## src/rtl/mmio_pkg.sv

```systemverilog
// mmio_pkg: shared register map, STATUS layout and TX FSM encoding for the MMIO console.
package mmio_pkg;
  localparam logic [31:0] MMIO_BASE_DEFAULT = 32'hF000_0000;
  localparam logic [1:0] REG_HALT = 2'd0;
  localparam logic [1:0] REG_TXDATA = 2'd1;
  localparam logic [1:0] REG_STATUS = 2'd2;
  localparam int ST_EMPTY = 0;
  localparam int ST_FULL = 1;
  localparam int ST_BUSY = 2;
  localparam int ST_OVF = 3;
  localparam int ST_COUNT = 8;
  typedef enum logic [1:0] {TX_IDLE, TX_START, TX_DATA, TX_STOP} tx_state_e;
  function automatic logic [31:0] status_word(logic [7:0] count, logic ovf, logic busy, logic full, logic empty);
    status_word = '0;
    status_word[ST_COUNT +: 8] = count;
    status_word[ST_OVF] = ovf;
    status_word[ST_BUSY] = busy;
    status_word[ST_FULL] = full;
    status_word[ST_EMPTY] = empty;
  endfunction
endpackage

```

## src/rtl/mmio_uart_tx_if.sv

```systemverilog
// mmio_uart_tx_if: processor mem_* bus slice seen by the console peripheral.
interface mmio_uart_tx_if;
  logic mem_oe;
  logic [31:0] mem_addr;
  logic [31:0] mem_wdata;
  logic [3:0] mem_we;
  logic [31:0] mem_rdata;
  logic mem_ready;
  modport master(output mem_oe, mem_addr, mem_wdata, mem_we, input mem_rdata, mem_ready);
  modport slave(input mem_oe, mem_addr, mem_wdata, mem_we, output mem_rdata, mem_ready);
endinterface

```

## src/rtl/uart_tx_fifo.sv

```systemverilog
// uart_tx_fifo: synchronous byte FIFO; pushes while full are dropped, pops while empty ignored.
module uart_tx_fifo #(
  parameter int LOG2 = 4
) (
  input  logic            clk,
  input  logic            rst,
  input  logic            push,
  input  logic            pop,
  input  logic [7:0]      wdata,
  output logic [7:0]      rdata,
  output logic            full,
  output logic            empty,
  output logic [LOG2:0]   count
);
  localparam int DEPTH = 1 << LOG2;
  logic [7:0] mem_q [DEPTH];
  logic [LOG2-1:0] wr_q, wr_d, rd_q, rd_d;
  logic [LOG2:0] cnt_q, cnt_d;
  logic do_push, do_pop;
  assign full = cnt_q == (LOG2+1)'(DEPTH);
  assign empty = cnt_q == '0;
  assign count = cnt_q;
  assign rdata = mem_q[rd_q];
  assign do_push = push && !full;
  assign do_pop = pop && !empty;
  always_comb begin
    wr_d = wr_q + LOG2'(do_push);
    rd_d = rd_q + LOG2'(do_pop);
    cnt_d = cnt_q + (LOG2+1)'(do_push) - (LOG2+1)'(do_pop);
  end
  always_ff @(posedge clk) begin
    if (!rst) begin
      wr_q <= '0;
      rd_q <= '0;
      cnt_q <= '0;
    end else begin
      wr_q <= wr_d;
      rd_q <= rd_d;
      cnt_q <= cnt_d;
    end
  end
  always_ff @(posedge clk) if (do_push) mem_q[wr_q] <= wdata;
endmodule

```

## src/rtl/mmio_uart_tx.sv

```systemverilog
// mmio_uart_tx: MMIO console at BASE_ADDR; HALT/TXDATA/STATUS registers feeding an 8N1 transmitter.
module mmio_uart_tx import mmio_pkg::*; #(
  parameter logic [31:0] BASE_ADDR = MMIO_BASE_DEFAULT,
  parameter int CLKS_PER_BIT = 868,
  parameter int FIFO_LOG2 = 4
) (
  input  logic clk,
  input  logic rst,
  mmio_uart_tx_if.slave bus,
  output logic halt,
  output logic txd
);
  localparam int BW = $clog2(CLKS_PER_BIT);
  localparam logic [BW-1:0] BAUD_LAST = BW'(CLKS_PER_BIT - 1);
  logic sel, wr, rd, push, pop, full, empty, busy, baud_last, unused_bits;
  logic [1:0] off;
  logic [7:0] fifo_rdata;
  logic [FIFO_LOG2:0] count;
  logic halt_q, halt_d, ovf_q, ovf_d, ready_q, ready_d, txd_q, txd_d;
  logic [31:0] rdata_q, rdata_d;
  tx_state_e state_q, state_d;
  logic [BW-1:0] baud_q, baud_d;
  logic [2:0] bit_q, bit_d;
  logic [7:0] shift_q, shift_d;
  assign sel = bus.mem_oe && bus.mem_addr[31:4] == BASE_ADDR[31:4];
  assign off = bus.mem_addr[3:2];
  assign wr = sel && |bus.mem_we;
  assign rd = sel && bus.mem_we == 4'h0;
  assign push = wr && off == REG_TXDATA && bus.mem_we[0];
  assign busy = state_q != TX_IDLE;
  assign baud_last = baud_q == BAUD_LAST;
  assign unused_bits = ^{bus.mem_addr[1:0], bus.mem_wdata[31:8]};
  uart_tx_fifo #(.LOG2(FIFO_LOG2)) u_fifo (
    .clk(clk),
    .rst(rst),
    .push(push),
    .pop(pop),
    .wdata(bus.mem_wdata[7:0]),
    .rdata(fifo_rdata),
    .full(full),
    .empty(empty),
    .count(count)
  );
  // Read data is captured from this cycle's state; a STATUS read clears overflow only afterwards.
  always_comb begin
    halt_d = halt_q || (wr && off == REG_HALT);
    ovf_d = (push && full) || (ovf_q && !(rd && off == REG_STATUS));
    ready_d = rd;
    rdata_d = !rd ? '0
            : off == REG_TXDATA ? {31'b0, !full}
            : off == REG_STATUS ? status_word(8'(count), ovf_q, busy, full, empty)
            : '0;
  end
  always_comb begin
    state_d = state_q;
    baud_d = baud_last ? '0 : baud_q + 1'b1;
    bit_d = bit_q;
    pop = 1'b0;
    case (state_q)
      TX_IDLE: begin
        baud_d = '0;
        pop = !empty;
        state_d = empty ? TX_IDLE : TX_START;
      end
      TX_START: if (baud_last) begin
        state_d = TX_DATA;
        bit_d = '0;
      end
      TX_DATA: if (baud_last) begin
        state_d = bit_q == 3'd7 ? TX_STOP : TX_DATA;
        bit_d = bit_q + 3'd1;
      end
      TX_STOP: if (baud_last) begin
        pop = !empty;
        state_d = empty ? TX_IDLE : TX_START;
      end
      default: state_d = TX_IDLE;
    endcase
    shift_d = pop ? fifo_rdata : shift_q;
    // txd is registered from the next state so the line never glitches.
    txd_d = state_d == TX_START ? 1'b0 : state_d == TX_DATA ? shift_d[bit_d] : 1'b1;
  end
  always_ff @(posedge clk) begin
    if (!rst) begin
      halt_q <= 1'b0;
      ovf_q <= 1'b0;
      ready_q <= 1'b0;
      rdata_q <= '0;
      state_q <= TX_IDLE;
      baud_q <= '0;
      bit_q <= '0;
      shift_q <= '0;
      txd_q <= 1'b1;
    end else begin
      halt_q <= halt_d;
      ovf_q <= ovf_d;
      ready_q <= ready_d;
      rdata_q <= rdata_d;
      state_q <= state_d;
      baud_q <= baud_d;
      bit_q <= bit_d;
      shift_q <= shift_d;
      txd_q <= txd_d;
    end
  end
  assign halt = halt_q;
  assign txd = txd_q;
  assign bus.mem_ready = ready_q;
  assign bus.mem_rdata = rdata_q;
endmodule

```

## src/flat_wrapper.sv

```systemverilog
// flat-port wrapper written by rule: the top's interface ports become plain ports
module mmio_uart_tx_flat import mmio_pkg::*;
#(
  parameter logic [31:0] BASE_ADDR = MMIO_BASE_DEFAULT,
  parameter int CLKS_PER_BIT = 868,
  parameter int FIFO_LOG2 = 4
)
  (clk, rst, halt, txd, bus_mem_oe, bus_mem_addr, bus_mem_wdata, bus_mem_we, bus_mem_rdata, bus_mem_ready);
  mmio_uart_tx_if bus_i ();
  input  logic clk;
  input  logic rst;
  output logic halt;
  output logic txd;
  input wire logic [$bits(bus_i.mem_oe)-1:0] bus_mem_oe;
  input wire logic [$bits(bus_i.mem_addr)-1:0] bus_mem_addr;
  input wire logic [$bits(bus_i.mem_wdata)-1:0] bus_mem_wdata;
  input wire logic [$bits(bus_i.mem_we)-1:0] bus_mem_we;
  output wire logic [$bits(bus_i.mem_rdata)-1:0] bus_mem_rdata;
  output wire logic [$bits(bus_i.mem_ready)-1:0] bus_mem_ready;
  assign bus_i.mem_oe = bus_mem_oe;
  assign bus_i.mem_addr = bus_mem_addr;
  assign bus_i.mem_wdata = bus_mem_wdata;
  assign bus_i.mem_we = bus_mem_we;
  assign bus_mem_rdata = bus_i.mem_rdata;
  assign bus_mem_ready = bus_i.mem_ready;
  mmio_uart_tx #(.BASE_ADDR(BASE_ADDR), .CLKS_PER_BIT(CLKS_PER_BIT), .FIFO_LOG2(FIFO_LOG2)) u_core (.clk(clk), .rst(rst), .bus(bus_i), .halt(halt), .txd(txd));
endmodule
```

## config.mk

```make
export PLATFORM = asap7
export DESIGN_NAME = mmio_uart_tx_flat
export DESIGN_NICKNAME = d
export VERILOG_FILES = /design/src/rtl/mmio_pkg.sv /design/src/rtl/mmio_uart_tx_if.sv /design/src/rtl/uart_tx_fifo.sv /design/src/rtl/mmio_uart_tx.sv /design/src/flat_wrapper.sv
export SDC_FILE = /design/constraint.sdc
export NUM_CORES = 1
export LEC_CHECK = 0
export BUFFER_PORTS_ARGS = -buffer_cell BUFx2_ASAP7_75t_R
export CORE_UTILIZATION = 45
export CORNER = BC
export DETAILED_ROUTE_END_ITERATION = 8
export HOLD_SLACK_MARGIN = 5.0
export PLACE_DENSITY = 0.66
export SYNTH_ARGS = -nofsm -noshare
export SYNTH_HDL_FRONTEND = slang
export SYNTH_HIERARCHICAL = 1
export SYNTH_MINIMUM_KEEP_SIZE = 0
export SYNTH_SLANG_ARGS = --single-unit
```

## constraint.sdc

```tcl
# times in ps, capacitances in fF
create_clock -name clk -period 370 [get_ports clk]
set_clock_uncertainty 15 [all_clocks]
set_input_delay 18.5 -clock clk [delete_from_list [all_inputs] [get_ports clk]]
set_output_delay 18.5 -clock clk [all_outputs]
set_load 2 [all_outputs]
```

## Word level (Yosys, flattened, before mapping)

Memories as Yosys holds them, arrays and structs flattened. A register that Yosys moved wholly into a read port is not among the register bits.
Cells that the tools add are included.

| cells by class | value |
|---|---|
| add/sub/neg operators | 6 |
| multiply operators | 0 |
| div/mod/pow operators | 0 |
| magnitude comparators | 1 |
| equal/unequal tests | 11 |
| shifts and indexed selects | 0 |
| mux-type cells | 21 |
| bitwise logic cells | 3 |
| reduce and logical (&&, ||, !) cells | 26 |

Operator list:

| kind | count |
|---|---|
| $eq 28x28->1 const B | 1 |
| $logic_and 1x1->1 | 11 |
| $add 10x1->10 const B | 1 |
| $eq 10x10->1 const B | 1 |
| $mux 1 | 10 |
| $add 4x1->4 | 2 |
| $eq 2x2->1 const B | 4 |
| $mux 8 | 1 |
| $pmux 2 s4 | 1 |
| $reduce_or 4->1 | 2 |
| $eq 2x1->1 const B | 3 |
| $mux 2 | 3 |
| $mux 3 | 2 |
| $pmux 3 s2 | 1 |
| $reduce_or 3->1 | 2 |
| $add 5x1->5 | 1 |
| $eq 5x5->1 const B | 1 |
| $logic_not 5->1 | 1 |
| $sub 5x1->5 | 1 |
| $logic_not 2->1 | 2 |
| $logic_not 4->1 | 1 |
| $lt 3x4->1 const B | 1 |
| $mux 4 | 1 |
| $add 3x1->3 const B | 1 |
| other kinds (8) | 13 |

| word-level totals | value |
|---|---|
| register bits | 72 |
| bits in latches | 0 |
| bits in writable memories | 128 |
| bits in read-only memories | 0 |
| output and inout port bits | 35 |
| word-level logic and storage cells | 83 |
| memories kept | 1 |

Memories:

| memory | words | bits a word | rd ports | clocked after Yosys merged registers in | wr ports | RTL line | RTL |
|---|---|---|---|---|---|---|---|
| u_core.u_fifo.mem_q | 16 | 8 | 1 | 1 | 1 | uart_tx_fifo.sv:16 | `logic [7:0] mem_q [DEPTH];` |

## Longest topological paths before layout

Gate-level depths: netlist of run 1.

| logic depth | value |
|---|---|
| depth in word-level cells | 9 |
| mapped depth | 13 |
| depth with buffers taken out | 13 |

## Modules after synthesis

The synthesis of run 1 kept the hierarchy.

Modules (own cells, without submodules):

| module | times used | cells each | area an instance (um^2) |
|---|---|---|---|
| uart_tx_fifo | 1 | 852 | 100.704 |
| mmio_uart_tx | 1 | 242 | 28.693 |

## Least setup slack after synthesis of run 1

OpenSTA, ideal clock, no wires.

| timing path | value |
|---|---|
| path kind | flip-flop to flip-flop |
| start | register u_core.baud_q[0] |
| end | register u_core.u_fifo.cnt_q[4] (netlist: u_core/u_fifo/count[4]) |
| arrival time | 325.3 ps |
| required time | 340.0 ps |
| setup slack | 14.6 ps |
| cell stages (with the launch flop) | 14 |
| buffers on the path | 1 |
| cell sequence | DFFHQNx1 NOR2x1 AND5x1 AO21x1 AND3x1 BUFx3 INVx1 OR4x1 AND2x2 FAx1 OR4x1 OA21x2 XNOR2x2 AND2x2 |

| between the ends | value |
|---|---|
| word-level cells in the longest chain between the ends | 5 |

Ends and longest elaborated chain:

| item | RTL line | RTL |
|---|---|---|
| start: declaration | mmio_uart_tx.sv:22 | `logic [BW-1:0] baud_q, baud_d;` |
| start signal: assignment | mmio_uart_tx.sv:100 | `baud_q <= baud_d;` |
| $eq 10x10->1 | mmio_uart_tx.sv:31 | `assign baud_last = baud_q == BAUD_LAST;` |
| $mux 1 | mmio_uart_tx.sv:73 | `TX_STOP: if (baud_last) begin` |
| $pmux 1 s2 | mmio_uart_tx.sv:59 | `case (state_q)` |
| via u_core.pop | mmio_uart_tx.sv:15 | `logic sel, wr, rd, push, pop, full, empty, busy, baud_last, unused_bits;` |
| $logic_and 1x1->1 | uart_tx_fifo.sv:25 | `assign do_pop = pop && !empty;` |
| $sub 5x1->5 | uart_tx_fifo.sv:29 | `cnt_d = cnt_q + (LOG2+1)'(do_push) - (LOG2+1)'(do_pop);` |
| end signal: assignment | uart_tx_fifo.sv:39 | `cnt_q <= cnt_d;` |
| end: declaration | uart_tx_fifo.sv:18 | `logic [LOG2:0] cnt_q, cnt_d;` |

The timed path passes the listed nets, and every way through them passes these cells.
A chain may end at the register's enable or synchronous reset.

## Worst setup path in the final report of run 1

| timing path | value |
|---|---|
| start | register u_core.baud_q[1] |
| end | register u_core.u_fifo.cnt_q[4] (netlist: u_core/u_fifo/count[4]) |

| between the ends | value |
|---|---|
| word-level cells in the longest chain between the ends | 5 |

Ends and longest elaborated chain:

| item | RTL line |
|---|---|
| $eq 10x10->1 | mmio_uart_tx.sv:31 |
| $mux 1 | mmio_uart_tx.sv:73 |
| $pmux 1 s2 | mmio_uart_tx.sv:59 |
| $logic_and 1x1->1 | uart_tx_fifo.sv:25 |
| $sub 5x1->5 | uart_tx_fifo.sv:29 |

No other way between the ends.

==> flow_metrics.py, run 1 <==
metrics = {
    "placed_design": {
        "place_area_um2": 133,
        "dp_cells": 1217,
        "routabilityCongestion": 0.552,
        "io_buffers": 56,
        "dpl.hpwl_mm": 1.78,
    },
    "pwr": {
        "p_per_area_mw_per_mm2": 13900,
        "leakage_nw": 98.1,
        "vdd_ir_drop_max_mv": 4.39,
    },
    "synth": {
        "syn_inst": 1094,
        "synth_warnings": 34,
        "yosysTopAreaCell": "DFFHQNx1",
        "synthTopCellsByArea": "DFFHQNx1, AND3x1, AO21x1, NAND2x1, INVx1",
        "yosysMostFrequentCell": "INVx1",
        "syn_area_um2": 129,
        "ys_seq_area_frac": 0.399,
        "async_flop_share": 0,
        "synth_ff_type": "DFFHQNx1",
        "synth.distinct_cells": 37,
        "synth.avg_cell_area_um2": 0.118,
        "synth_top_area_frac": 0.399,
        "synth-seq-cells": 177,
        "synth_common_cells": "INVx1, DFFHQNx1, AND3x1",
    },
    "global_routing": {
        "grt_pass1_vias": 8406,
        "grt_pass1_wl_mm": 4.35,
        "grt_max_degree": 76,
        "overflow": 0,
        "track_usage": 0.0940,
    },
    "critical_path": {
        "crit_chain": "NOR2x1 > AND5x1 > AO21x1 > AND3x1 > INVx1 > OR4x1 > AND2x2 > FAx1 > OR4x1 > OA21x2 > XNOR2x2 > AND2x2",
        "end_kind": "flip-flop",
        "crit_type": "flip-flop to flip-flop",
        "crit_required_ps": 409,
        "crit_family": "simple AND/OR/NAND/NOR gates",
        "worst-path-buf-inv": 1,
        "worst-path-max-fanout": 7,
        "cp-start-kind": "flip-flop",
        "cp.arrival_ps": 374,
        "slowest_delay_ps": 50,
        "cpMaxStageDelayCell": "DFFHQNx1",
    },
    "detailed_routing": {
        "ant_nets": 0,
        "post-route-drc-count": 0,
        "drt_iter0_markers": 335,
        "vias": 9477,
        "vias_per_cell": 7.30,
        "wl_per_cell_um": 2.16,
        "finalWirelength_mm": 2.81,
        "dr.pass1.iters": 4,
    },
    "die": {
        "start_util": 0.457,
        "core_um2": 283,
        "dieArea_um2": 359,
        "ioPinCount": 106,
        "die_y_um": 19.0,
        "chipWidth_um": 19.0,
        "fp-row-count": 62,
    },
    "cts": {
        "clock_path_buffers": 2,
        "cts.clk_slew.worst_paths_ps": 15,
        "cts_sinks": 177,
        "ctsHoldBuffers": 50,
        "postCtsSetupBuffers": 0,
        "clk_latency_ps": 65,
        "cts.root.buffer_cell": "BUFx4",
        "cts_resized": 0,
        "cts_buffers": 17,
        "cts_tree": "done",
        "htree_levels": 4,
    },
    "worst_hold_path": {
        "hp-class": "primary input to flip-flop",
    },
    "sta": {
        "slew_violations": 0,
        "tns_ps": 0,
        "relSlewSlack": 0.551,
        "setup_violations": 0,
        "fin_crit_sh": 0.906,
        "finalHoldViolations": 0,
        "finalWorstPathRequiredPeriod_ps": 335,
        "rsz0062_at_grt": "no",
        "max_slew.worst_pin.slew_ps": 144,
        "max_freq_mhz": 2980,
    },
    "cells_and_area": {
        "fill_cells": 1465,
        "stdcell_area_um2": 143,
        "drive_above_1_share": 0.277,
        "nNetsFinal": 1235,
        "areaGrowthSynthToFinish_pct": 10.5,
        "antenna_cells": 0,
        "fin_cells": 1299,
    },
    "run": {
        "maxCapViolations": 0,
    },
    "status": {
        "status": "complete, no violations",
    },
}
state kept, by name (all words and copies together) (netlist names):
| name | cells |
|---|---|
| u_core/baud_q | 10 |
| u_core/u_fifo/count | 5 |
| u_core/shift_q | 8 |
| u_core/txd | 1 |
| u_core/bus.mem_ready | 1 |
| u_core/u_fifo/rd_q | 4 |
| u_core/u_fifo/wr_q | 4 |
| u_core/ovf_q | 1 |
| u_core/state_q | 2 |
| u_core/halt | 1 |
| u_core/u_fifo/mem_q | 128 |
| u_core/bus.mem_rdata | 9 |
| u_core/bit_q | 3 |
placed cells by master (no fill, tap or decap), types with 11 or more instances in the layout:
master / count
OR3x1: 11
INVx1: 183
BUFx10: 16
BUFx2: 107
AND3x1: 147
OR4x1: 12
NAND2x1: 93
DFFHQNx1: 176
AND2x2: 58
OA33x2: 16
TIELOx1: 23
OA211x2: 67
AO21x1: 137
cell families after synthesis:
family                   count (synthesis)  synth area share
AO/OA/AOI/OAI                          258             0.211
XOR/XNOR                                12            0.0149
adder cells (fa/ha/maj)                  1           0.00158
buffers and inverters                  277             0.116
flip-flops                             177             0.399
other                                    1          0.000338
AND/OR/NAND/NOR                        368             0.257
report_power, final:
part           internal [mW]  leakage (nW)  switching (mW)
Sequential             0.759          29.2          0.0234
Clock                  0.384          5.39           0.307
Combinational          0.240          63.5           0.275
final cells by class:
| class | count | area, µm² | area share |
|---|---|---|---|
| Sequential cell | 177 | 51.6 | 0.361 |
| Inverter | 183 | 8.00 | 0.0560 |
| Timing Repair Buffer | 122 | 9.70 | 0.0678 |
| Clock inverter | 10 | 1.66 | 0.0116 |
| Clock buffer | 21 | 4.71 | 0.0329 |
| Tie cell | 23 | 1.01 | 0.00703 |
| Tap cell | 124 | 3.62 | 0.0253 |
| Multi-Input combinational cell | 639 | 62.7 | 0.438 |
worst reg2reg max path, delay by kind of cell, from the launching register on:
kind | cells | stage delay, ps
compound gates | 2 | 35
xor+xnor | 1 | 20
fa+ha+maj | 1 | 26
buf+inv | 1 | 19
flops | 1 | 50
simple gates | 7 | 161
metal layers:
| layer | wire length [µm] | global-route usage |
|---|---|---|
| M2 | 1180 | 0.245 |
| M3 | 1310 | 0.176 |
| M4 | 279 | 0.0215 |
| M5 | 39 | 0.0163 |
| M6 | 0 | 0 |
| M7 | 0 | 0 |
metrics by stage:
step / setup slack [ps] / util / hold WS [ps] / power (mW)
after global placement: 22.9 / 0.470 / 29.2 / 1.31
after detailed placement: 21.7 / 0.470 / 29.4 / 1.31
after floorplan: 14.6 / - / 9.52 / 1.24
final: 34.7 / 0.505 / 6.31 / 1.99
after CTS: 36.2 / 0.505 / 5.23 / 1.99
after global routing: 26.1 / 0.505 / 5.13 / 2.04
worst paths after layout:
kind,from,endpoint,slack [ps],cells after the start
max reg2reg,u_core/baud_q[1],u_core/u_fifo/count[4],35,12
min reg2reg,u_core/u_fifo/mem_q[10][3],u_core/u_fifo/mem_q[10][3],30,2
max,u_core/baud_q[1],u_core/u_fifo/count[4],35,12
min,bus_mem_wdata[3],u_core/u_fifo/mem_q[5][3],6,5
Power figures use the tool's default switching activity.
==> run 2: changes to the inputs <==
--- a/config.mk
+++ b/config.mk
@@ -10,7 +10,7 @@
 export CORNER = BC
 export DETAILED_ROUTE_END_ITERATION = 8
 export HOLD_SLACK_MARGIN = 5.0
-export PLACE_DENSITY = 0.66
+export PLACE_DENSITY = 0.64
 export SYNTH_ARGS = -nofsm -noshare
 export SYNTH_HDL_FRONTEND = slang
 export SYNTH_HIERARCHICAL = 1
==> run 2 against run 1 <==
First-iteration DRC count fell by 17%. Setup slack improved by 0.14 ps. Via count barely moved. Critical path depth did not move. Global-route usage fell by 0.22 points. Die area did not move. Flip-flop and latch count did not move. Fmax barely moved. Clock power rose by 3.0%. Non-clock buffer count rose by 4. Critical path type unchanged.
==> flow_metrics.py, run 2 (synthesis results as in run 1) <==
metrics = {
    "status": {
        "status": "complete, no violations",
    },
    "placed_design": {
        "dpl.hpwl_mm": 1.76,
        "place_area_um2": 132,
        "io_buffers": 56,
        "routabilityCongestion": 0.542,
    },
    "global_routing": {
        "grt_max_degree": 76,
        "track_usage": 0.0918,
        "grt_pass1_wl_mm": 4.28,
        "grt_pass1_vias": 8411,
        "overflow": 0,
    },
    "die": {
        "die_y_um": 19.0,
        "dieArea_um2": 359,
        "fp-row-count": 62,
        "start_util": 0.457,
        "ioPinCount": 106,
        "core_um2": 283,
        "chipWidth_um": 19.0,
    },
    "pwr": {
        "vdd_ir_drop_max_mv": 5.42,
        "leakage_nw": 97.7,
        "p_per_area_mw_per_mm2": 14100,
        "finalPower_mw": 2.01,
    },
    "critical_path": {
        "crit_family": "simple AND/OR/NAND/NOR gates",
        "slowest_delay_ps": 50,
        "worst-path-max-fanout": 7,
        "worst-path-buf-inv": 1,
        "reg2reg_slack_ps": 35,
        "r2r_cells": 12,
        "crit_chain": "NOR2x1 > AND5x1 > AO21x1 > AND3x1 > INVx1 > OR4x1 > AND2x2 > FAx1 > OR4x1 > OA21x2 > XNOR2x2 > AND2x2",
        "cp-start-kind": "flip-flop",
        "crit_required_ps": 410,
        "rr_endpoint": "u_core/u_fifo/count[4]",
        "worstReg2RegStart": "u_core/baud_q[1]",
        "crit_type": "flip-flop to flip-flop",
        "end_kind": "flip-flop",
        "cpMaxStageDelayCell": "DFFHQNx1",
        "cp.arrival_ps": 375,
    },
    "sta": {
        "slew_violations": 0,
        "relSlewSlack": 0.553,
        "whs_ps": 8.70,
        "rsz0062_at_grt": "no",
        "tns_ps": 0,
        "fin_crit_sh": 0.906,
        "max_freq_mhz": 2980,
        "finalWorstPathRequiredPeriod_ps": 335,
        "finalHoldViolations": 0,
        "max_slew.worst_pin.slew_ps": 143,
        "setup_violations": 0,
    },
    "detailed_routing": {
        "post-route-drc-count": 0,
        "vias": 9483,
        "wl_m2_mm": 1.20,
        "route.m4.wl_um": 228,
        "ant_nets": 0,
        "vias_per_cell": 7.27,
        "drt_iter0_markers": 277,
        "wl_per_cell_um": 2.11,
        "dr.pass1.iters": 4,
        "m3_length_mm": 1.28,
        "finalWirelength_mm": 2.75,
    },
    "cts": {
        "htree_levels": 4,
        "clock_path_buffers": 2,
        "cts.root.buffer_cell": "BUFx4",
        "clk_latency_ps": 65,
        "cts_resized": 0,
        "cts.clk_slew.worst_paths_ps": 13,
        "cts_buffers": 17,
        "cts_tree": "done",
        "cts_sinks": 177,
    },
    "cells_and_area": {
        "layout_commonest_cell": "INVx1",
        "fill_cells": 1448,
        "final_cell_mix": "INVx1, DFFHQNx1, AND3x1",
        "stdcell_area_um2": 143,
        "regArea_um2": 51.6,
        "antenna_cells": 0,
        "largest_reg_flops": 128,
        "multiInputGateArea_um2": 62.7,
        "nNetsFinal": 1239,
        "regMostFlops": "u_core/u_fifo/mem_q",
        "areaGrowthSynthToFinish_pct": 10.2,
        "fin_util": 0.504,
        "drive_above_1_share": 0.280,
    },
    "worst_hold_path": {
        "hold_end": "u_core/bus.mem_rdata[0]",
        "min_from": "bus_mem_addr[3]",
        "hp-class": "primary input to flip-flop",
        "holdPathStages": 7,
    },
    "run": {
        "maxCapViolations": 0,
    },
}
[run 2: cell types whose count changed in the layout (fill, tap and decap cells not counted), sizes merged]
| cell | previous run | this run |
|---|---|---|
| CKINVDC | 3 | 1 |
| BUF | 143 | 152 |
| INV | 190 | 188 |
[run 2: metrics by stage]
step                      cells  worst slack, ps
after floorplan            1116             14.6
after global routing       1304             23.4
after global placement     1215             20.9
after detailed placement   1215             20.6
after CTS                  1303             35.0
final                      1304             34.9
[run 2: per-layer routing]
metal  global-route usage  share of wire  up-vias
M7                      0              0        -
M6                      0              0        0
M5                 0.0148          0.012        0
M4                 0.0236          0.083       42
M3                  0.178           0.47      478
M2                  0.231           0.44     5163
M1                      -              -     3800
[run 2: cell type report]
type | instances | share of cell area
multi-input combinational | 639 | 0.439
sequential | 177 | 0.362
timing repair buffer | 126 | 0.0665
inverter | 183 | 0.0561
clock buffer | 26 | 0.0376
tap | 124 | 0.0254
tie | 23 | 0.00705
clock inverter | 6 | 0.00583
[run 2: worst reg2reg max path, delay by kind of cell, from the launching register on]
family	cells	stage delay, ps
AND/OR/NAND/NOR	7	162
AO/OA/AOI/OAI	2	34
XOR/XNOR	1	20
buffers and inverters	1	20
adder cells (fa/ha/maj)	1	26
flip-flops	1	50
[run 2: worst max path at each step]
stage,startpoint,end,cells past startpoint
2_1_floorplan,u_core/baud_q[0],u_core/u_fifo/count[4],13
3_3_place_gp,bus_mem_addr[19],u_core/u_fifo/count[4],13
3_5_place_dp,bus_mem_addr[19],u_core/u_fifo/count[4],13
4_1_cts,u_core/baud_q[1],u_core/u_fifo/count[4],12
5_1_grt,u_core/baud_q[1],u_core/u_fifo/count[4],12
6_report,u_core/baud_q[1],u_core/u_fifo/count[4],12
[run 2: report_power, final]
group	internal, mW	switching, mW	total, mW
clock network	0.417	0.295	0.712
logic	0.239	0.279	0.518
registers	0.759	0.0159	0.775
[run 2: timing repair]
item                      CTS  global route
hold buffers               56             1
hold endpoints to repair  166             2
setup buffers               0             0
